===== config.mk =====
export PLATFORM = asap7
export DESIGN_NAME = memory_bus_fabric
export DESIGN_NICKNAME = d
export VERILOG_FILES = /design/src/rtl/memory_bus_fabric.sv
export SDC_FILE = /design/constraint.sdc
export NUM_CORES = 1
export LEC_CHECK = 0
export ABC_AREA = 0
export BUFFER_PORTS_ARGS = -buffer_cell BUFx2_ASAP7_75t_R
export CORE_MARGIN = 0.5
export CORE_UTILIZATION = 40
export CORNER = TC
export DETAILED_ROUTE_END_ITERATION = 10
export PLACE_DENSITY_LB_ADDON = 0.08
export SYNTH_ARGS = -nofsm -noshare
export SYNTH_HDL_FRONTEND = slang
export SYNTH_SLANG_ARGS = --single-unit

===== constraint.sdc =====
# times in ps, capacitances in fF
create_clock -name clk -period 482 [get_ports clk]
set_clock_uncertainty 20 [all_clocks]
set_input_delay 96.4 -clock clk [delete_from_list [all_inputs] [get_ports clk]]
set_output_delay 96.4 -clock clk [all_outputs]
set_load 1 [all_outputs]

===== src/rtl/memory_bus_fabric.sv =====
// Round-robin fabric joining NUM_CLIENTS requesters to one memory port, with a
// request FIFO toward memory and an in-order, source-routed response FIFO back.

module memory_bus_fabric_checker #(
    parameter int NUM_CLIENTS = 4
) (
    input logic                   i_clk,
    input logic                   i_reset,
    input logic                   i_req_push,
    input logic                   i_req_full,
    input logic                   i_req_pop,
    input logic                   i_req_empty,
    input logic                   i_rsp_push,
    input logic                   i_rsp_full,
    input logic                   i_rsp_pop,
    input logic                   i_rsp_empty,
    input logic [NUM_CLIENTS-1:0] i_cl_req_ready
);
    a_req_no_overflow:  assert property (@(posedge i_clk) disable iff (i_reset) !(i_req_push && i_req_full));
    a_req_no_underflow: assert property (@(posedge i_clk) disable iff (i_reset) !(i_req_pop && i_req_empty));
    a_rsp_no_overflow:  assert property (@(posedge i_clk) disable iff (i_reset) !(i_rsp_push && i_rsp_full));
    a_rsp_no_underflow: assert property (@(posedge i_clk) disable iff (i_reset) !(i_rsp_pop && i_rsp_empty));
    a_grant_onehot0:    assert property (@(posedge i_clk) $onehot0(i_cl_req_ready));
endmodule

module memory_bus_fabric #(
    parameter int NUM_CLIENTS = 4,
    parameter int SRC_W       = 3,
    parameter int ADDR_W      = 32,
    parameter int DATA_W      = 64,
    parameter int REQ_DEPTH   = 4,
    parameter int RSP_DEPTH   = 4
) (
    input  logic                          clk,
    input  logic                          reset,
    input  logic [NUM_CLIENTS-1:0]        cl_req_valid,
    output logic [NUM_CLIENTS-1:0]        cl_req_ready,
    input  logic [2*NUM_CLIENTS-1:0]      cl_req_cmd,
    input  logic [ADDR_W*NUM_CLIENTS-1:0] cl_req_addr,
    input  logic [DATA_W*NUM_CLIENTS-1:0] cl_req_data,
    output logic [NUM_CLIENTS-1:0]        cl_rsp_valid,
    input  logic [NUM_CLIENTS-1:0]        cl_rsp_ready,
    output logic [DATA_W-1:0]             cl_rsp_data,
    output logic                          mem_req_valid,
    input  logic                          mem_req_ready,
    output logic [1:0]                    mem_req_cmd,
    output logic [SRC_W-1:0]              mem_req_src,
    output logic [ADDR_W-1:0]             mem_req_addr,
    output logic [DATA_W-1:0]             mem_req_data,
    input  logic                          mem_rsp_valid,
    output logic                          mem_rsp_ready,
    input  logic [SRC_W-1:0]              mem_rsp_src,
    input  logic [DATA_W-1:0]             mem_rsp_data,
    output logic [$clog2(REQ_DEPTH):0]    req_count,
    output logic                          err_sticky
);
    localparam int CL_W   = (NUM_CLIENTS > 1) ? $clog2(NUM_CLIENTS) : 1;
    localparam int REQ_AW = $clog2(REQ_DEPTH);
    localparam int RSP_AW = $clog2(RSP_DEPTH);
    localparam logic [CL_W-1:0]   CL_LAST  = CL_W'(NUM_CLIENTS - 1);
    localparam logic [REQ_AW:0]   REQ_FULL = (REQ_AW + 1)'(REQ_DEPTH);
    localparam logic [RSP_AW:0]   RSP_FULL = (RSP_AW + 1)'(RSP_DEPTH);

    logic [1:0]        r_req_cmd  [REQ_DEPTH];
    logic [SRC_W-1:0]  r_req_src  [REQ_DEPTH];
    logic [ADDR_W-1:0] r_req_addr [REQ_DEPTH];
    logic [DATA_W-1:0] r_req_data [REQ_DEPTH];
    logic [SRC_W-1:0]  r_rsp_src  [RSP_DEPTH];
    logic [DATA_W-1:0] r_rsp_data [RSP_DEPTH];

    logic [REQ_AW-1:0] r_req_wr, r_req_rd;
    logic [REQ_AW:0]   r_req_count;
    logic [RSP_AW-1:0] r_rsp_wr, r_rsp_rd;
    logic [RSP_AW:0]   r_rsp_count;
    logic [CL_W-1:0]   r_rr_ptr;
    logic              r_err;

    logic [1:0]             w_cl_cmd  [NUM_CLIENTS];
    logic [ADDR_W-1:0]      w_cl_addr [NUM_CLIENTS];
    logic [DATA_W-1:0]      w_cl_data [NUM_CLIENTS];
    logic [NUM_CLIENTS-1:0] w_cl_req_ready;
    logic [NUM_CLIENTS-1:0] w_cl_rsp_valid;
    logic [CL_W-1:0]        w_scan_idx, w_grant_idx, w_rr_next;
    logic                   w_grant_any, w_req_accept, w_req_push, w_req_pop, w_req_err;
    logic                   w_req_full, w_req_empty, w_mem_req_valid;
    logic                   w_rsp_room, w_rsp_hs, w_rsp_src_ok, w_rsp_push, w_rsp_pop, w_rsp_err;
    logic                   w_rsp_head_valid, w_rsp_full, w_rsp_empty;
    logic [1:0]             w_sel_cmd;

    for (genvar gi = 0; gi < NUM_CLIENTS; gi++) begin : g_client
        assign w_cl_cmd[gi]       = cl_req_cmd[2*gi +: 2];
        assign w_cl_addr[gi]      = cl_req_addr[ADDR_W*gi +: ADDR_W];
        assign w_cl_data[gi]      = cl_req_data[DATA_W*gi +: DATA_W];
        assign w_cl_rsp_valid[gi] = w_rsp_head_valid && (r_rsp_src[r_rsp_rd] == SRC_W'(gi));
    end

    // Round-robin search from the pointer upward, wrapping past the last client.
    always_comb begin
        w_grant_any = 1'b0;
        w_grant_idx = '0;
        w_scan_idx  = '0;
        for (int k = 0; k < NUM_CLIENTS; k++) begin
            w_scan_idx = CL_W'((int'(r_rr_ptr) + k) % NUM_CLIENTS);
            if (!w_grant_any && cl_req_valid[w_scan_idx]) begin
                w_grant_any = 1'b1;
                w_grant_idx = w_scan_idx;
            end else begin
                w_grant_any = w_grant_any;
            end
        end
    end

    // Fullness uses the registered count only; a same-cycle pop does not free a slot.
    assign w_req_full      = (r_req_count == REQ_FULL);
    assign w_req_empty     = (r_req_count == '0);
    assign w_req_accept    = !reset && w_grant_any && !w_req_full;
    assign w_sel_cmd       = w_cl_cmd[w_grant_idx];
    assign w_req_push      = w_req_accept && !w_sel_cmd[1];
    assign w_req_err       = w_req_accept && w_sel_cmd[1];
    assign w_mem_req_valid = !reset && !w_req_empty;
    assign w_req_pop       = w_mem_req_valid && mem_req_ready;
    assign w_rr_next       = (w_grant_idx == CL_LAST) ? '0 : w_grant_idx + CL_W'(1);

    always_comb begin
        w_cl_req_ready = '0;
        if (w_req_accept) begin
            w_cl_req_ready[w_grant_idx] = 1'b1;
        end else begin
            w_cl_req_ready = '0;
        end
    end

    assign w_rsp_full       = (r_rsp_count == RSP_FULL);
    assign w_rsp_empty      = (r_rsp_count == '0);
    assign w_rsp_room       = !reset && !w_rsp_full;
    assign w_rsp_hs         = mem_rsp_valid && w_rsp_room;
    assign w_rsp_src_ok     = (int'(mem_rsp_src) < NUM_CLIENTS);
    assign w_rsp_push       = w_rsp_hs && w_rsp_src_ok;
    assign w_rsp_err        = w_rsp_hs && !w_rsp_src_ok;
    assign w_rsp_head_valid = !reset && !w_rsp_empty;
    assign w_rsp_pop        = |(w_cl_rsp_valid & cl_rsp_ready);

    // Control state: pointers, occupancy, arbitration pointer and sticky error.
    always_ff @(posedge clk) begin
        if (reset) begin
            r_rr_ptr    <= '0;
            r_req_wr    <= '0;
            r_req_rd    <= '0;
            r_req_count <= '0;
            r_rsp_wr    <= '0;
            r_rsp_rd    <= '0;
            r_rsp_count <= '0;
            r_err       <= 1'b0;
        end else begin
            if (w_req_accept) r_rr_ptr <= w_rr_next;
            if (w_req_push)   r_req_wr <= r_req_wr + REQ_AW'(1);
            if (w_req_pop)    r_req_rd <= r_req_rd + REQ_AW'(1);
            if (w_rsp_push)   r_rsp_wr <= r_rsp_wr + RSP_AW'(1);
            if (w_rsp_pop)    r_rsp_rd <= r_rsp_rd + RSP_AW'(1);
            case ({w_req_push, w_req_pop})
                2'b10:   r_req_count <= r_req_count + (REQ_AW + 1)'(1);
                2'b01:   r_req_count <= r_req_count - (REQ_AW + 1)'(1);
                default: r_req_count <= r_req_count;
            endcase
            case ({w_rsp_push, w_rsp_pop})
                2'b10:   r_rsp_count <= r_rsp_count + (RSP_AW + 1)'(1);
                2'b01:   r_rsp_count <= r_rsp_count - (RSP_AW + 1)'(1);
                default: r_rsp_count <= r_rsp_count;
            endcase
            if (w_req_err || w_rsp_err) r_err <= 1'b1;
        end
    end

    // Packet storage; contents are meaningless until the matching count says otherwise.
    always_ff @(posedge clk) begin
        if (w_req_push) begin
            r_req_cmd[r_req_wr]  <= w_sel_cmd;
            r_req_src[r_req_wr]  <= SRC_W'(w_grant_idx);
            r_req_addr[r_req_wr] <= w_cl_addr[w_grant_idx];
            r_req_data[r_req_wr] <= w_cl_data[w_grant_idx];
        end
        if (w_rsp_push) begin
            r_rsp_src[r_rsp_wr]  <= mem_rsp_src;
            r_rsp_data[r_rsp_wr] <= mem_rsp_data;
        end
    end

    assign cl_req_ready  = w_cl_req_ready;
    assign cl_rsp_valid  = w_cl_rsp_valid;
    assign cl_rsp_data   = r_rsp_data[r_rsp_rd];
    assign mem_req_valid = w_mem_req_valid;
    assign mem_req_cmd   = r_req_cmd[r_req_rd];
    assign mem_req_src   = r_req_src[r_req_rd];
    assign mem_req_addr  = r_req_addr[r_req_rd];
    assign mem_req_data  = r_req_data[r_req_rd];
    assign mem_rsp_ready = w_rsp_room;
    assign req_count     = r_req_count;
    assign err_sticky    = r_err;

    memory_bus_fabric_checker #(.NUM_CLIENTS(NUM_CLIENTS)) u_checker (
        .i_clk          (clk),
        .i_reset        (reset),
        .i_req_push     (w_req_push),
        .i_req_full     (w_req_full),
        .i_req_pop      (w_req_pop),
        .i_req_empty    (w_req_empty),
        .i_rsp_push     (w_rsp_push),
        .i_rsp_full     (w_rsp_full),
        .i_rsp_pop      (w_rsp_pop),
        .i_rsp_empty    (w_rsp_empty),
        .i_cl_req_ready (w_cl_req_ready)
    );
endmodule


# After elaboration in Yosys (flattened, before gate mapping)
# Memory sizes are Yosys's and may differ from the RTL's. A register that Yosys moved wholly into a read port is not among the register bits.
# Index checks and enable logic that the tools add are counted.
# W data, S select, Z words.
# word_totals
regBits	17
mem_bits_rw	668
input_bits	471
word_cells	129
memories	6
# mem_list
memory	words	width	rd	rd_ports_with_merged_regs	wr	line_no	rtl
r_req_data	4	64	1	1	1	67	logic [DATA_W-1:0] r_req_data [REQ_DEPTH];
r_rsp_data	4	64	1	1	1	69	logic [DATA_W-1:0] r_rsp_data [RSP_DEPTH];
r_req_addr	4	32	1	1	1	66	logic [ADDR_W-1:0] r_req_addr [REQ_DEPTH];
r_rsp_src	4	3	1	1	1	68	logic [SRC_W-1:0] r_rsp_src [RSP_DEPTH];
r_req_cmd	4	2	1	1	1	64	logic [1:0] r_req_cmd [REQ_DEPTH];
r_req_src	4	2	1	1	1	65	logic [SRC_W-1:0] r_req_src [REQ_DEPTH];
# classes
add_sub_neg	12
order_cmp	8
eq_ne	10
n_mux	47
n_bitwise	2
reduce_logical	36
# op_table
cell	n
$bmux W64 S2	1
$mux W64	2
$bmux W32 S2	1
$mux W32	2
$mux W2	19
$logic_and A1 B1 Y1	19
$lt A2 B3 Y1 const B	5
$mux W1	13
$add A2 B1 Y2 const B	6
$pmux W3 S2	2
$logic_not A1 Y1	10
$logic_not A3 Y1	3
$bmux W1 S2	4
$add A3 B1 Y3 const B	2
$eq A2 B2 Y1 const B	3
$eq A3 B2 Y1 const B	2
$eq A3 B3 Y1 const B	2
$sub A3 B1 Y3 const B	2
$add A2 B2 Y2 const B	2
$and A4 B4 Y4	1
$bmux W2 S2	1
$eq A2 B1 Y1 const B	2
$mux W4	1
$reduce_bool A2 Y1	2
8 further kinds	8

# Depth between registers and ports, before layout
# Gate-level depths: netlist of the first run.
# depth
word_depth	20
depth_mapped	10
mapped_depth_nobuf	7

# Worst setup path before layout of the first run
# Ideal clock, no wire load.
# synth_path
path_type	input to output
startpoint	in cl_req_valid[3]
endpoint	out cl_req_ready[0]
arrival_ps	295.1
t_required_ps	365.6
setup_slack_ps	70.5
path_stages	7
path_buffers	3
path_cell_list	INVx1 AOI221x1 OAI21x1 BUFx3 BUFx2 BUFx2 AND3x1
# synth_via
elab_chain_len	17
word_cells_on_any_way	30
cone_classes	2 x order compare; 19 x mux; 9 x reduce/logical
# synth_rtl
item	line_no	rtl
start: declaration	36	input logic [NUM_CLIENTS-1:0] cl_req_valid,
$bmux W1 S2	104	if (!w_grant_any && cl_req_valid[w_scan_idx]) begin
$mux W1 (not written as such)	104	
$mux W1	104	
$logic_not A1 Y1	104	
$logic_and A1 B1 Y1	104	
$mux W1	104	
$logic_not A1 Y1	104	
$logic_and A1 B1 Y1	104	
$mux W1	104	
$logic_not A1 Y1	104	
$logic_and A1 B1 Y1	104	
$mux W2	104	
$lt A2 B3 Y1 (not written as such) or $ge A2 B1 Y1 (tied branches)	127	w_cl_req_ready[w_grant_idx] = 1'b1;
$logic_and A1 B1 Y1 (not written as such)	127	
$mux W1 (not written as such)	127	
$demux W1 S2	127	
$mux W4 *	126	if (w_req_accept) begin
end: declaration	37	output logic [NUM_CLIENTS-1:0] cl_req_ready,
# Every way passes the cells marked *; elsewhere a longest branch is shown, timed or not. The select of a mux whose other input is x is not followed.

==> results of run 1 <==
==> cell type report <==
class / instances / share of cell area
multi-input combinational: 2872 / 0.455
clock buffer: 64 / 0.0265
tie: 1 / 0.0000759
timing repair inverter: 1 / 0.000101
inverter: 363 / 0.0278
sequential: 689 / 0.349
tap: 328 / 0.0166
timing repair buffer: 851 / 0.124
clock inverter: 6 / 0.00106
==> synth_stat cells (7+ instances only) <==
cell type	n	share of area
AO21x1	996	0.17
NOR2x1	738	0.13
DFFHQNx1	689	0.40
INVx1	362	0.031
AND2x2	306	0.053
NAND2x1	274	0.047
BUFx2	239	0.034
OA21x2	201	0.041
OA211x2	174	0.040
OR3x1	109	0.019
BUFx3	76	0.013
AND3x1	17	0.0029
BUFx6f	11	0.0032
XNOR2x2	9	0.0029
OAI21x1	7	0.0016
==> power by group through the flow <==
stage	sequential, mW	combinational [mW]	clock, mW
after floorplan	3.40	2.40	0
after CTS	3.38	3.07	1.28
after detailed placement	3.43	3.02	0
after global placement	3.44	3.01	0
final	3.37	3.05	1.26
after global routing	3.41	3.23	1.33
==> sequential cells by signal, summed over array words and instances, names as in the netlist, named ones only <==
register,flops
r_req_data,256
r_rsp_data,256
r_req_addr,128
r_rsp_src,12
r_req_cmd,8
r_req_src,8
r_rsp_count,3
req_count,3
r_req_rd,2
r_req_wr,2
r_rr_ptr,2
r_rsp_rd,2
r_rsp_wr,2
err_sticky,1
==> per-stage QoR <==
stage | util | area (µm²)
after floorplan | - | 505
after global placement | 0.440 | 552
after detailed placement | 0.440 | 552
after CTS | 0.458 | 575
after global routing | 0.459 | 577
final | 0.459 | 577
==> what timing repair did <==
action / CTS / global route
resized for setup: 17 / 26
hold endpoints to repair: 264 / 0
cloned: 4 / 0
hold buffers: 66 / 0
setup endpoints to repair: 159 / 101
setup buffers: 14 / 9
pin swaps: 4 / 28
==> critical path, delay by kind of cell, from the launching register on <==
kind	cells	cell delay, ps
DFF	1	75
AOI/OAI and AO/OA	2	81
buffers and inverters	3	73
==> layout by cell type, fill, tap and decap left out, types with 2 or more instances in the layout <==
master and n:
BUFx6f 50, AND4x1 5, BUFx4f 12, AO211x2 3
BUFx2 721, INVx1 360, XNOR2x2 9, BUFx24 4
AND2x2 306, AOI211x1 3, OA21x2 201, AND5x1 2
AOI21x1 6, AOI221x1 5, BUFx8 7, OR2x2 5
BUFx12f 6, NAND2x1 274, DFFHQNx2 2, OA211x2 174
AO21x1 995, BUFx10 15, OAI21x1 7, BUFx3 59
DFFHQNx1 684, OR3x1 109, INVx2 2, INVx8 3
BUFx16f 39, INVx3 3, AND3x1 17, INVx5 2
AO221x1 2, OR4x1 5, DFFHQNx3 3, NOR2x1 738
==> cell families after synthesis <==
family,after synthesis,share of synthesized area
and+or+nand+nor,1464,0.254
xor gates and xnor gates,10,0.00317
AOI/OAI and AO/OA,1398,0.262
buffers and inverters,692,0.0835
other,1,0.0000865
DFF,689,0.398
==> layer usage <==
metal / vias up / global-route usage / share of wire
M3: 1509 / 0.202 / 0.45
M6: 0 / 0 / 0
M4: 469 / 0.0302 / 0.079
M5: 2 / 0.0255 / 0.037
M2: 19600 / 0.255 / 0.43
M7: - / 0 / 0
M1: 15000 / - / -
==> how the worst max path moves through the flow <==
stage | startpoint | endpoint | slack, ps
after global placement | cl_req_valid[1] | r_req_data[1][44] | 20
after detailed placement | cl_req_valid[1] | r_req_data[1][37] | 17
after CTS | flop | cl_rsp_valid[0] | -7
after floorplan | cl_req_valid[3] | cl_req_ready[0] | 71
final | flop | mem_req_data[5] | -1
after global routing | flop | cl_rsp_data[1] | -9
==> results.cfg, run 1 <==
[timing]
period_minus_slack_ps = 483
finalWorstSetupSlack_ps = -0.991
tightest_slew_ps = 172
fin_hold_ws_ps = 15.4
rsz0062_at_grt = yes
hold_viol_final = 0
drv_slew = 0
slew_headroom = 0.461
finalSetupTns_ps = -0.991
setup_viol = 1
max_freq_ghz = 2.07
period_share = 1.00

[clocking]
ctsLongestPathBuffers = 3
clk_latency_ps = 99
cts_tree = built
cts_sinks = 689
cts_root_buffer = BUFx8
htree_num_levels = 2
numCtsBuffers = 40
clkSlewWorstSetupHoldPaths_ps = 18

[global_route]
grt_overflow_total = 0
grt_max_degree = 101
grt_pass1_vias = 33400
grt_usage = 0.105
grt_pass1_wl_um = 18000

[route]
route.m4.wl_um = 949
wl_m2_um = 5170
drcViolationCount = 0
ant_nets = 0
drt_wl_total_um = 12000
drt-pass1-iter-count = 4
drt_iter0_drc = 762
dr_wl_m3_um = 5390
vias_per_cell = 7.06
routedWlPerCell_um = 2.31
route.vias.total = 36500

[die]
initial_core_util = 0.403
die_y_um = 36.5
ioPinCount = 650
die-width_um = 36.5
rows = 131
core_um2 = 1250
dieArea_um2 = 1340

[worst_setup_path]
arrival_ps = 367
max_stage_delay_ps = 75
crit_path_end_kind = primary output
reg2reg_to = r_req_data[1][11]
cp_slowest_cell = DFFHQNx3
cp_cell_sequence = BUFx6f > BUFx12f > OA211x2 > AO21x1 > BUFx2
worstSetupPathType = flop to primary output
start_kind = flop
r2r_slack_ps = 41
cp_max_fo = 63
worst-r2r-cell-count = 9
r2r-start = r_rr_ptr[1]
crit_required_ps = 366

[yosys]
yosysWarnings = 1
async_flop_share = 0
seq_area_frac_synth = 0.398
syn_area_per_cell_um2 = 0.119
syn-num-nets = 4725
ys_types = 33
synthesis.area_um2 = 505
synthCells = 4254
synth_seq_cells = 689
synthFlopType = DFFHQNx1

[layout]
nets = 5290
final_cells = 5175
drive_gt1_frac = 0.337
area_growth_pct = 14.1
n_antenna_cell = 0
regArea_um2 = 201
multiInputGateArea_um2 = 262
nFillCells = 6789

[job]
maxCapViolCount = 0

[power]
netSwitchingPower_mw = 2.38
p_sw_frac = 0.310
p_leak_nw = 515
power.total_mw = 7.68
cellPowerDensity_nw_per_um2 = 13300
p_clk_frac = 0.164
ir_drop_mv = 3.75
combPwrFrac = 0.397
pwr-share-seq = 0.439
internal_power_mw = 5.29

[placed_design]
numPortBuffers = 648
numPlacedInstances = 5013
gp_congestion = 0.565
hpwl_um = 8070
post-place-ws_ps = 17.3

[outcome]
outcome = complete, but fails checks
violations = negative setup slack

[min_path]
hold_path.class = primary input to flop
holdPathStages = 3
holdPathEnd = r_rsp_data[3][6]
worstHoldStart = mem_rsp_data[6]
Note: power is estimated with default switching activity, not from simulation.
==> run 2, diff against run 1 <==
--- a/config.mk
+++ b/config.mk
@@ -11,7 +11,6 @@
 export CORE_UTILIZATION = 40
 export CORNER = TC
 export DETAILED_ROUTE_END_ITERATION = 10
-export PLACE_DENSITY_LB_ADDON = 0.08
 export SYNTH_ARGS = -nofsm -noshare
 export SYNTH_HDL_FRONTEND = slang
 export SYNTH_SLANG_ARGS = --single-unit
==> results.cfg, run 2 (synthesis results as in run 1) <==
[route]
drt_iter0_drc = 710
vias_per_cell = 7.04
route.m4.wl_um = 1020
ant_nets = 0
drt_wl_total_um = 11700
route.vias.total = 36700
dr_wl_m3_um = 5320
drt-pass1-iter-count = 4
routedWlPerCell_um = 2.24
drcViolationCount = 0
wl_m2_um = 4890

[worst_setup_path]
worstSetupPathType = flop to primary output
crit_required_ps = 366
crit_path_end_kind = primary output
cp_max_fo = 60
crit_family = buffers and inverters
max_stage_delay_ps = 73
cp_cell_sequence = BUFx6f > BUFx16f > OA211x2 > AO21x1 > BUFx2
r2r_slack_ps = 53
start_kind = flop
r2r-start = req_count[0]
arrival_ps = 362
path_buf_inv = 3
cp_slowest_cell = DFFHQNx3

[power]
power.total_mw = 7.75
p_leak_nw = 532
pwr-share-seq = 0.436
internal_power_mw = 5.34
p_sw_frac = 0.310
netSwitchingPower_mw = 2.40
p_clk_frac = 0.170
combPwrFrac = 0.394
cellPowerDensity_nw_per_um2 = 13300
ir_drop_mv = 4.01

[clocking]
numCtsBuffers = 41
cts_root_buffer = BUFx8
clkSlewWorstSetupHoldPaths_ps = 18
htree_num_levels = 2
ctsLongestPathBuffers = 3
cts_tree = built
clk_latency_ps = 100
cts_sinks = 689

[timing]
finalSetupTns_ps = 0
max_freq_ghz = 2.09
hold_viol_final = 0
tightest_slew_ps = 194
fin_hold_ws_ps = 16.2
rsz0062_at_grt = yes
setup_viol = 0
period_minus_slack_ps = 478
slew_headroom = 0.393
period_share = 0.992
drv_slew = 0

[layout]
largestRegisters = r_req_data: 256 flops, r_rsp_data: 256 flops, r_req_addr: 128 flops
drive_gt1_frac = 0.342
layout_common_cells = AO21x1 (995), NOR2x1 (738), BUFx2 (695)
area_growth_pct = 15.5
utilization = 0.465
nets = 5324
final_common_cell = AO21x1
final_cell_area_um2 = 584
nFillCells = 6581
n_antenna_cell = 0

[job]
maxCapViolCount = 0

[global_route]
grt_pass1_vias = 33600
grt_usage = 0.101
grt_overflow_total = 0
grt_pass1_wl_um = 17600
grt_max_degree = 69

[min_path]
hold_path.class = primary input to flop
worstHoldStart = mem_rsp_data[46]

[die]
initial_core_util = 0.403
core_um2 = 1250
die-width_um = 36.5
rows = 131
ioPinCount = 650
die_y_um = 36.5
dieArea_um2 = 1340

[placed_design]
gp_congestion = 0.564
hpwl_um = 8240
dpl-instance-area_um2 = 553
numPortBuffers = 648

[outcome]
outcome = finished clean
-- run 2: changes by cell type in the layout (fill, tap and decap cells not counted), sizes merged --
cell and delta:
BUF +33, CKINVDC +3, INV +2
-- run 2: final timing paths --
check                            to  depth (start not counted)
hold reg to reg     r_req_cmd[3][1]                          1
setup / recovery   mem_req_data[42]                          5
hold / removal    r_rsp_data[0][46]                          3
setup reg to reg  r_req_data[3][29]                          9
-- run 2: stage by stage --
| step | setup slack, ps | instances |
|---|---|---|
| after global placement | 22.6 | 5044 |
| final | 4.00 | 5213 |
| after global routing | -11.5 | 5213 |
| after detailed placement | 18.7 | 5044 |
| after CTS | -6.44 | 5197 |
| after floorplan | 70.5 | 4254 |
-- run 2: metal layers --
metal | track usage | share of wire
M4 | 0.0313 | 0.087
M2 | 0.243 | 0.42
M5 | 0.0267 | 0.040
M7 | 0 | 0
M6 | 0 | 0
M3 | 0.195 | 0.45
-- run 2: worst reg2reg max path, stage by stage, from the launching register on --
cell      delay (ps)
DFFHQNx1          73
AND2x4            33
AO221x1           42
OR4x1             45
AO211x2           34
AOI211x1          30
BUFx10            38
BUFx6f            51
NOR2x1            29
AO21x1            24
-- run 2: what timing repair did --
| item | CTS | global route |
|---|---|---|
| endpoints found under the setup margin | 160 | 101 |
| pin swaps | 4 | 22 |
| gates resized for setup | 42 | 83 |
| endpoints found under the hold margin | 265 | 0 |
| cloned | 1 | 11 |
| hold buffers | 67 | 0 |
| setup buffers | 10 | 5 |
-- run 2: final cells by class --
type | instances | area (µm²) | share of cell area
repair inverters | 1 | 0.0875 | 0.000150
flip-flops and latches | 689 | 201 | 0.345
clock inverters | 11 | 1.79 | 0.00307
inverters | 363 | 16.0 | 0.0275
well taps | 328 | 9.56 | 0.0164
repair buffers | 884 | 76.9 | 0.132
tie cells | 1 | 0.0437 | 0.0000750
multi-input cells | 2872 | 262 | 0.449
clock buffers | 64 | 15.8 | 0.0272
-- run 2: power by group through the flow --
stage	clock, mW	combinational [mW]	sequential [mW]
after global routing	1.39	3.23	3.42
after floorplan	0	2.40	3.40
after global placement	0	3.01	3.44
final	1.32	3.05	3.38
after CTS	1.34	3.06	3.38
after detailed placement	0	3.02	3.44
==> run 3, diff against run 2 <==
--- a/config.mk
+++ b/config.mk
@@ -7,6 +7,7 @@
 export LEC_CHECK = 0
 export ABC_AREA = 0
 export BUFFER_PORTS_ARGS = -buffer_cell BUFx2_ASAP7_75t_R
+export CORE_ASPECT_RATIO = 1.2
 export CORE_MARGIN = 0.5
 export CORE_UTILIZATION = 40
 export CORNER = TC
==> results.cfg, run 3 (synthesis results as in run 1) <==
[outcome]
outcome = complete, but fails checks
violations = negative setup slack

[global_route]
grt_pass1_vias = 33100
grt_usage = 0.104
grt_max_degree = 101
grt_pass1_wl_um = 17900
grt_overflow_total = 0

[clocking]
htree_num_levels = 2
clkSlewWorstSetupHoldPaths_ps = 17
cts_root_buffer = BUFx8
ctsLongestPathBuffers = 3
cts_sinks = 689
cts_tree = built
clk_latency_ps = 100
numCtsBuffers = 40

[die]
initial_core_util = 0.401
die_y_um = 39.9
die-width_um = 33.4
dieArea_um2 = 1340
rows = 144
core_um2 = 1260
ioPinCount = 650

[worst_setup_path]
crit_path_end_kind = primary output
r2r_slack_ps = 50
start_kind = flop
worstSetupPathType = flop to primary output
cp_max_fo = 5
crit_required_ps = 366
arrival_ps = 366

[timing]
finalWorstSetupSlack_ps = -0.176
period_share = 1.00
rsz0062_at_grt = yes
finalSetupTns_ps = -0.176
period_minus_slack_ps = 482
slew_headroom = 0.438
drv_slew = 0
max_freq_ghz = 2.07
hold_viol_final = 0
setup_viol = 1
tightest_slew_ps = 180

[layout]
final_cells = 5256
layout_common_cells = AO21x1 (994), NOR2x1 (730), DFFHQNx1 (684)
nets = 5340
area_growth_pct = 16.2
largestRegisters = r_req_data: 256 flops, r_rsp_data: 256 flops, r_req_addr: 128 flops
final_common_cell = AO21x1
nFillCells = 6662
drive_gt1_frac = 0.345
n_antenna_cell = 0

[route]
drt_iter0_drc = 813
drcViolationCount = 0
routedWlPerCell_um = 2.31
ant_nets = 0
drt_wl_total_um = 12100
vias_per_cell = 7.02
drt-pass1-iter-count = 4
route.vias.total = 36900

[placed_design]
gp_congestion = 0.570
numPlacedInstances = 5071
numPortBuffers = 648
hpwl_um = 8360
post-place-ws_ps = 15.4

[job]
maxCapViolCount = 0

[power]
ir_drop_mv = 5.25
p_leak_nw = 543
cellPowerDensity_nw_per_um2 = 13200

[min_path]
hold_path.class = primary input to flop
## run 3: timing repair
item / 4_1_cts / 5_1_grt
gates cloned: 7 / 17
gates resized for setup: 46 / 134
endpoints found under the setup margin: 163 / 106
setup buffers: 12 / 17
pin swaps: 9 / 25
hold buffers: 66 / 0
endpoints found under the hold margin: 264 / 0
## run 3: through the flow
stage / total power, mW / hold slack (ps) / utilization / cell area (µm²)
2_1_floorplan: 5.80 / 32.5 / - / 505
3_3_place_gp: 6.45 / 34.2 / 0.440 / 554
3_5_place_dp: 6.46 / 34.3 / 0.440 / 554
4_1_cts: 7.76 / 6.06 / 0.460 / 579
5_1_grt: 8.04 / 5.39 / 0.466 / 587
6_report: 7.75 / 14.7 / 0.466 / 587
## run 3: critical path: stages, from the launching register on
cell	delay (ps)
DFFHQNx3	69
BUFx6f	26
BUFx6f	19
NAND2x1	7
OA211x2	38
OR5x1	55
INVx1	13
AND2x2	21
BUFx3	16
## run 3: final cells by class
| class | instances | area (µm²) | area share |
|---|---|---|---|
| well taps | 361 | 10.5 | 0.0179 |
| multi-input cells | 2872 | 263 | 0.447 |
| tie cells | 1 | 0.0437 | 0.0000745 |
| clock inverters | 9 | 1.44 | 0.00246 |
| repair inverters | 1 | 0.0875 | 0.000149 |
| clock buffers | 59 | 15.3 | 0.0260 |
| flip-flops and latches | 689 | 201 | 0.342 |
| repair buffers | 901 | 80.3 | 0.137 |
| inverters | 363 | 16.0 | 0.0273 |
## run 3: path summary, 6_finish.rpt
| path | startpoint | endpoint | cells after the start |
|---|---|---|---|
| setup / recovery | flop | cl_rsp_valid[0] | 8 |
| hold / removal | reset | r_rr_ptr[1] | 3 |
| setup reg to reg | r_rr_ptr[0] | r_req_data[1][44] | 9 |
| hold reg to reg | r_rsp_src[2][2] | r_rsp_src[2][2] | 1 |
## run 3: metal layers
| metal | vias up | wire (µm) | global-route usage |
|---|---|---|---|
| M7 | - | 0 | 0 |
| M6 | 0 | 1 | 0 |
| M5 | 4 | 252 | 0.0156 |
| M4 | 295 | 1430 | 0.0424 |
| M3 | 1862 | 5240 | 0.188 |
| M2 | 19700 | 5210 | 0.265 |
| M1 | 15100 | - | - |
## run 3: report_power, final
| part | total, mW | switching (mW) | leakage [nW] | internal (mW) |
|---|---|---|---|---|
| sequential | 3.38 | 0.503 | 156 | 2.87 |
| clock | 1.29 | 0.615 | 24.9 | 0.671 |
| combinational | 3.09 | 1.30 | 362 | 1.79 |
| total | 7.75 | 2.42 | 543 | 5.33 |
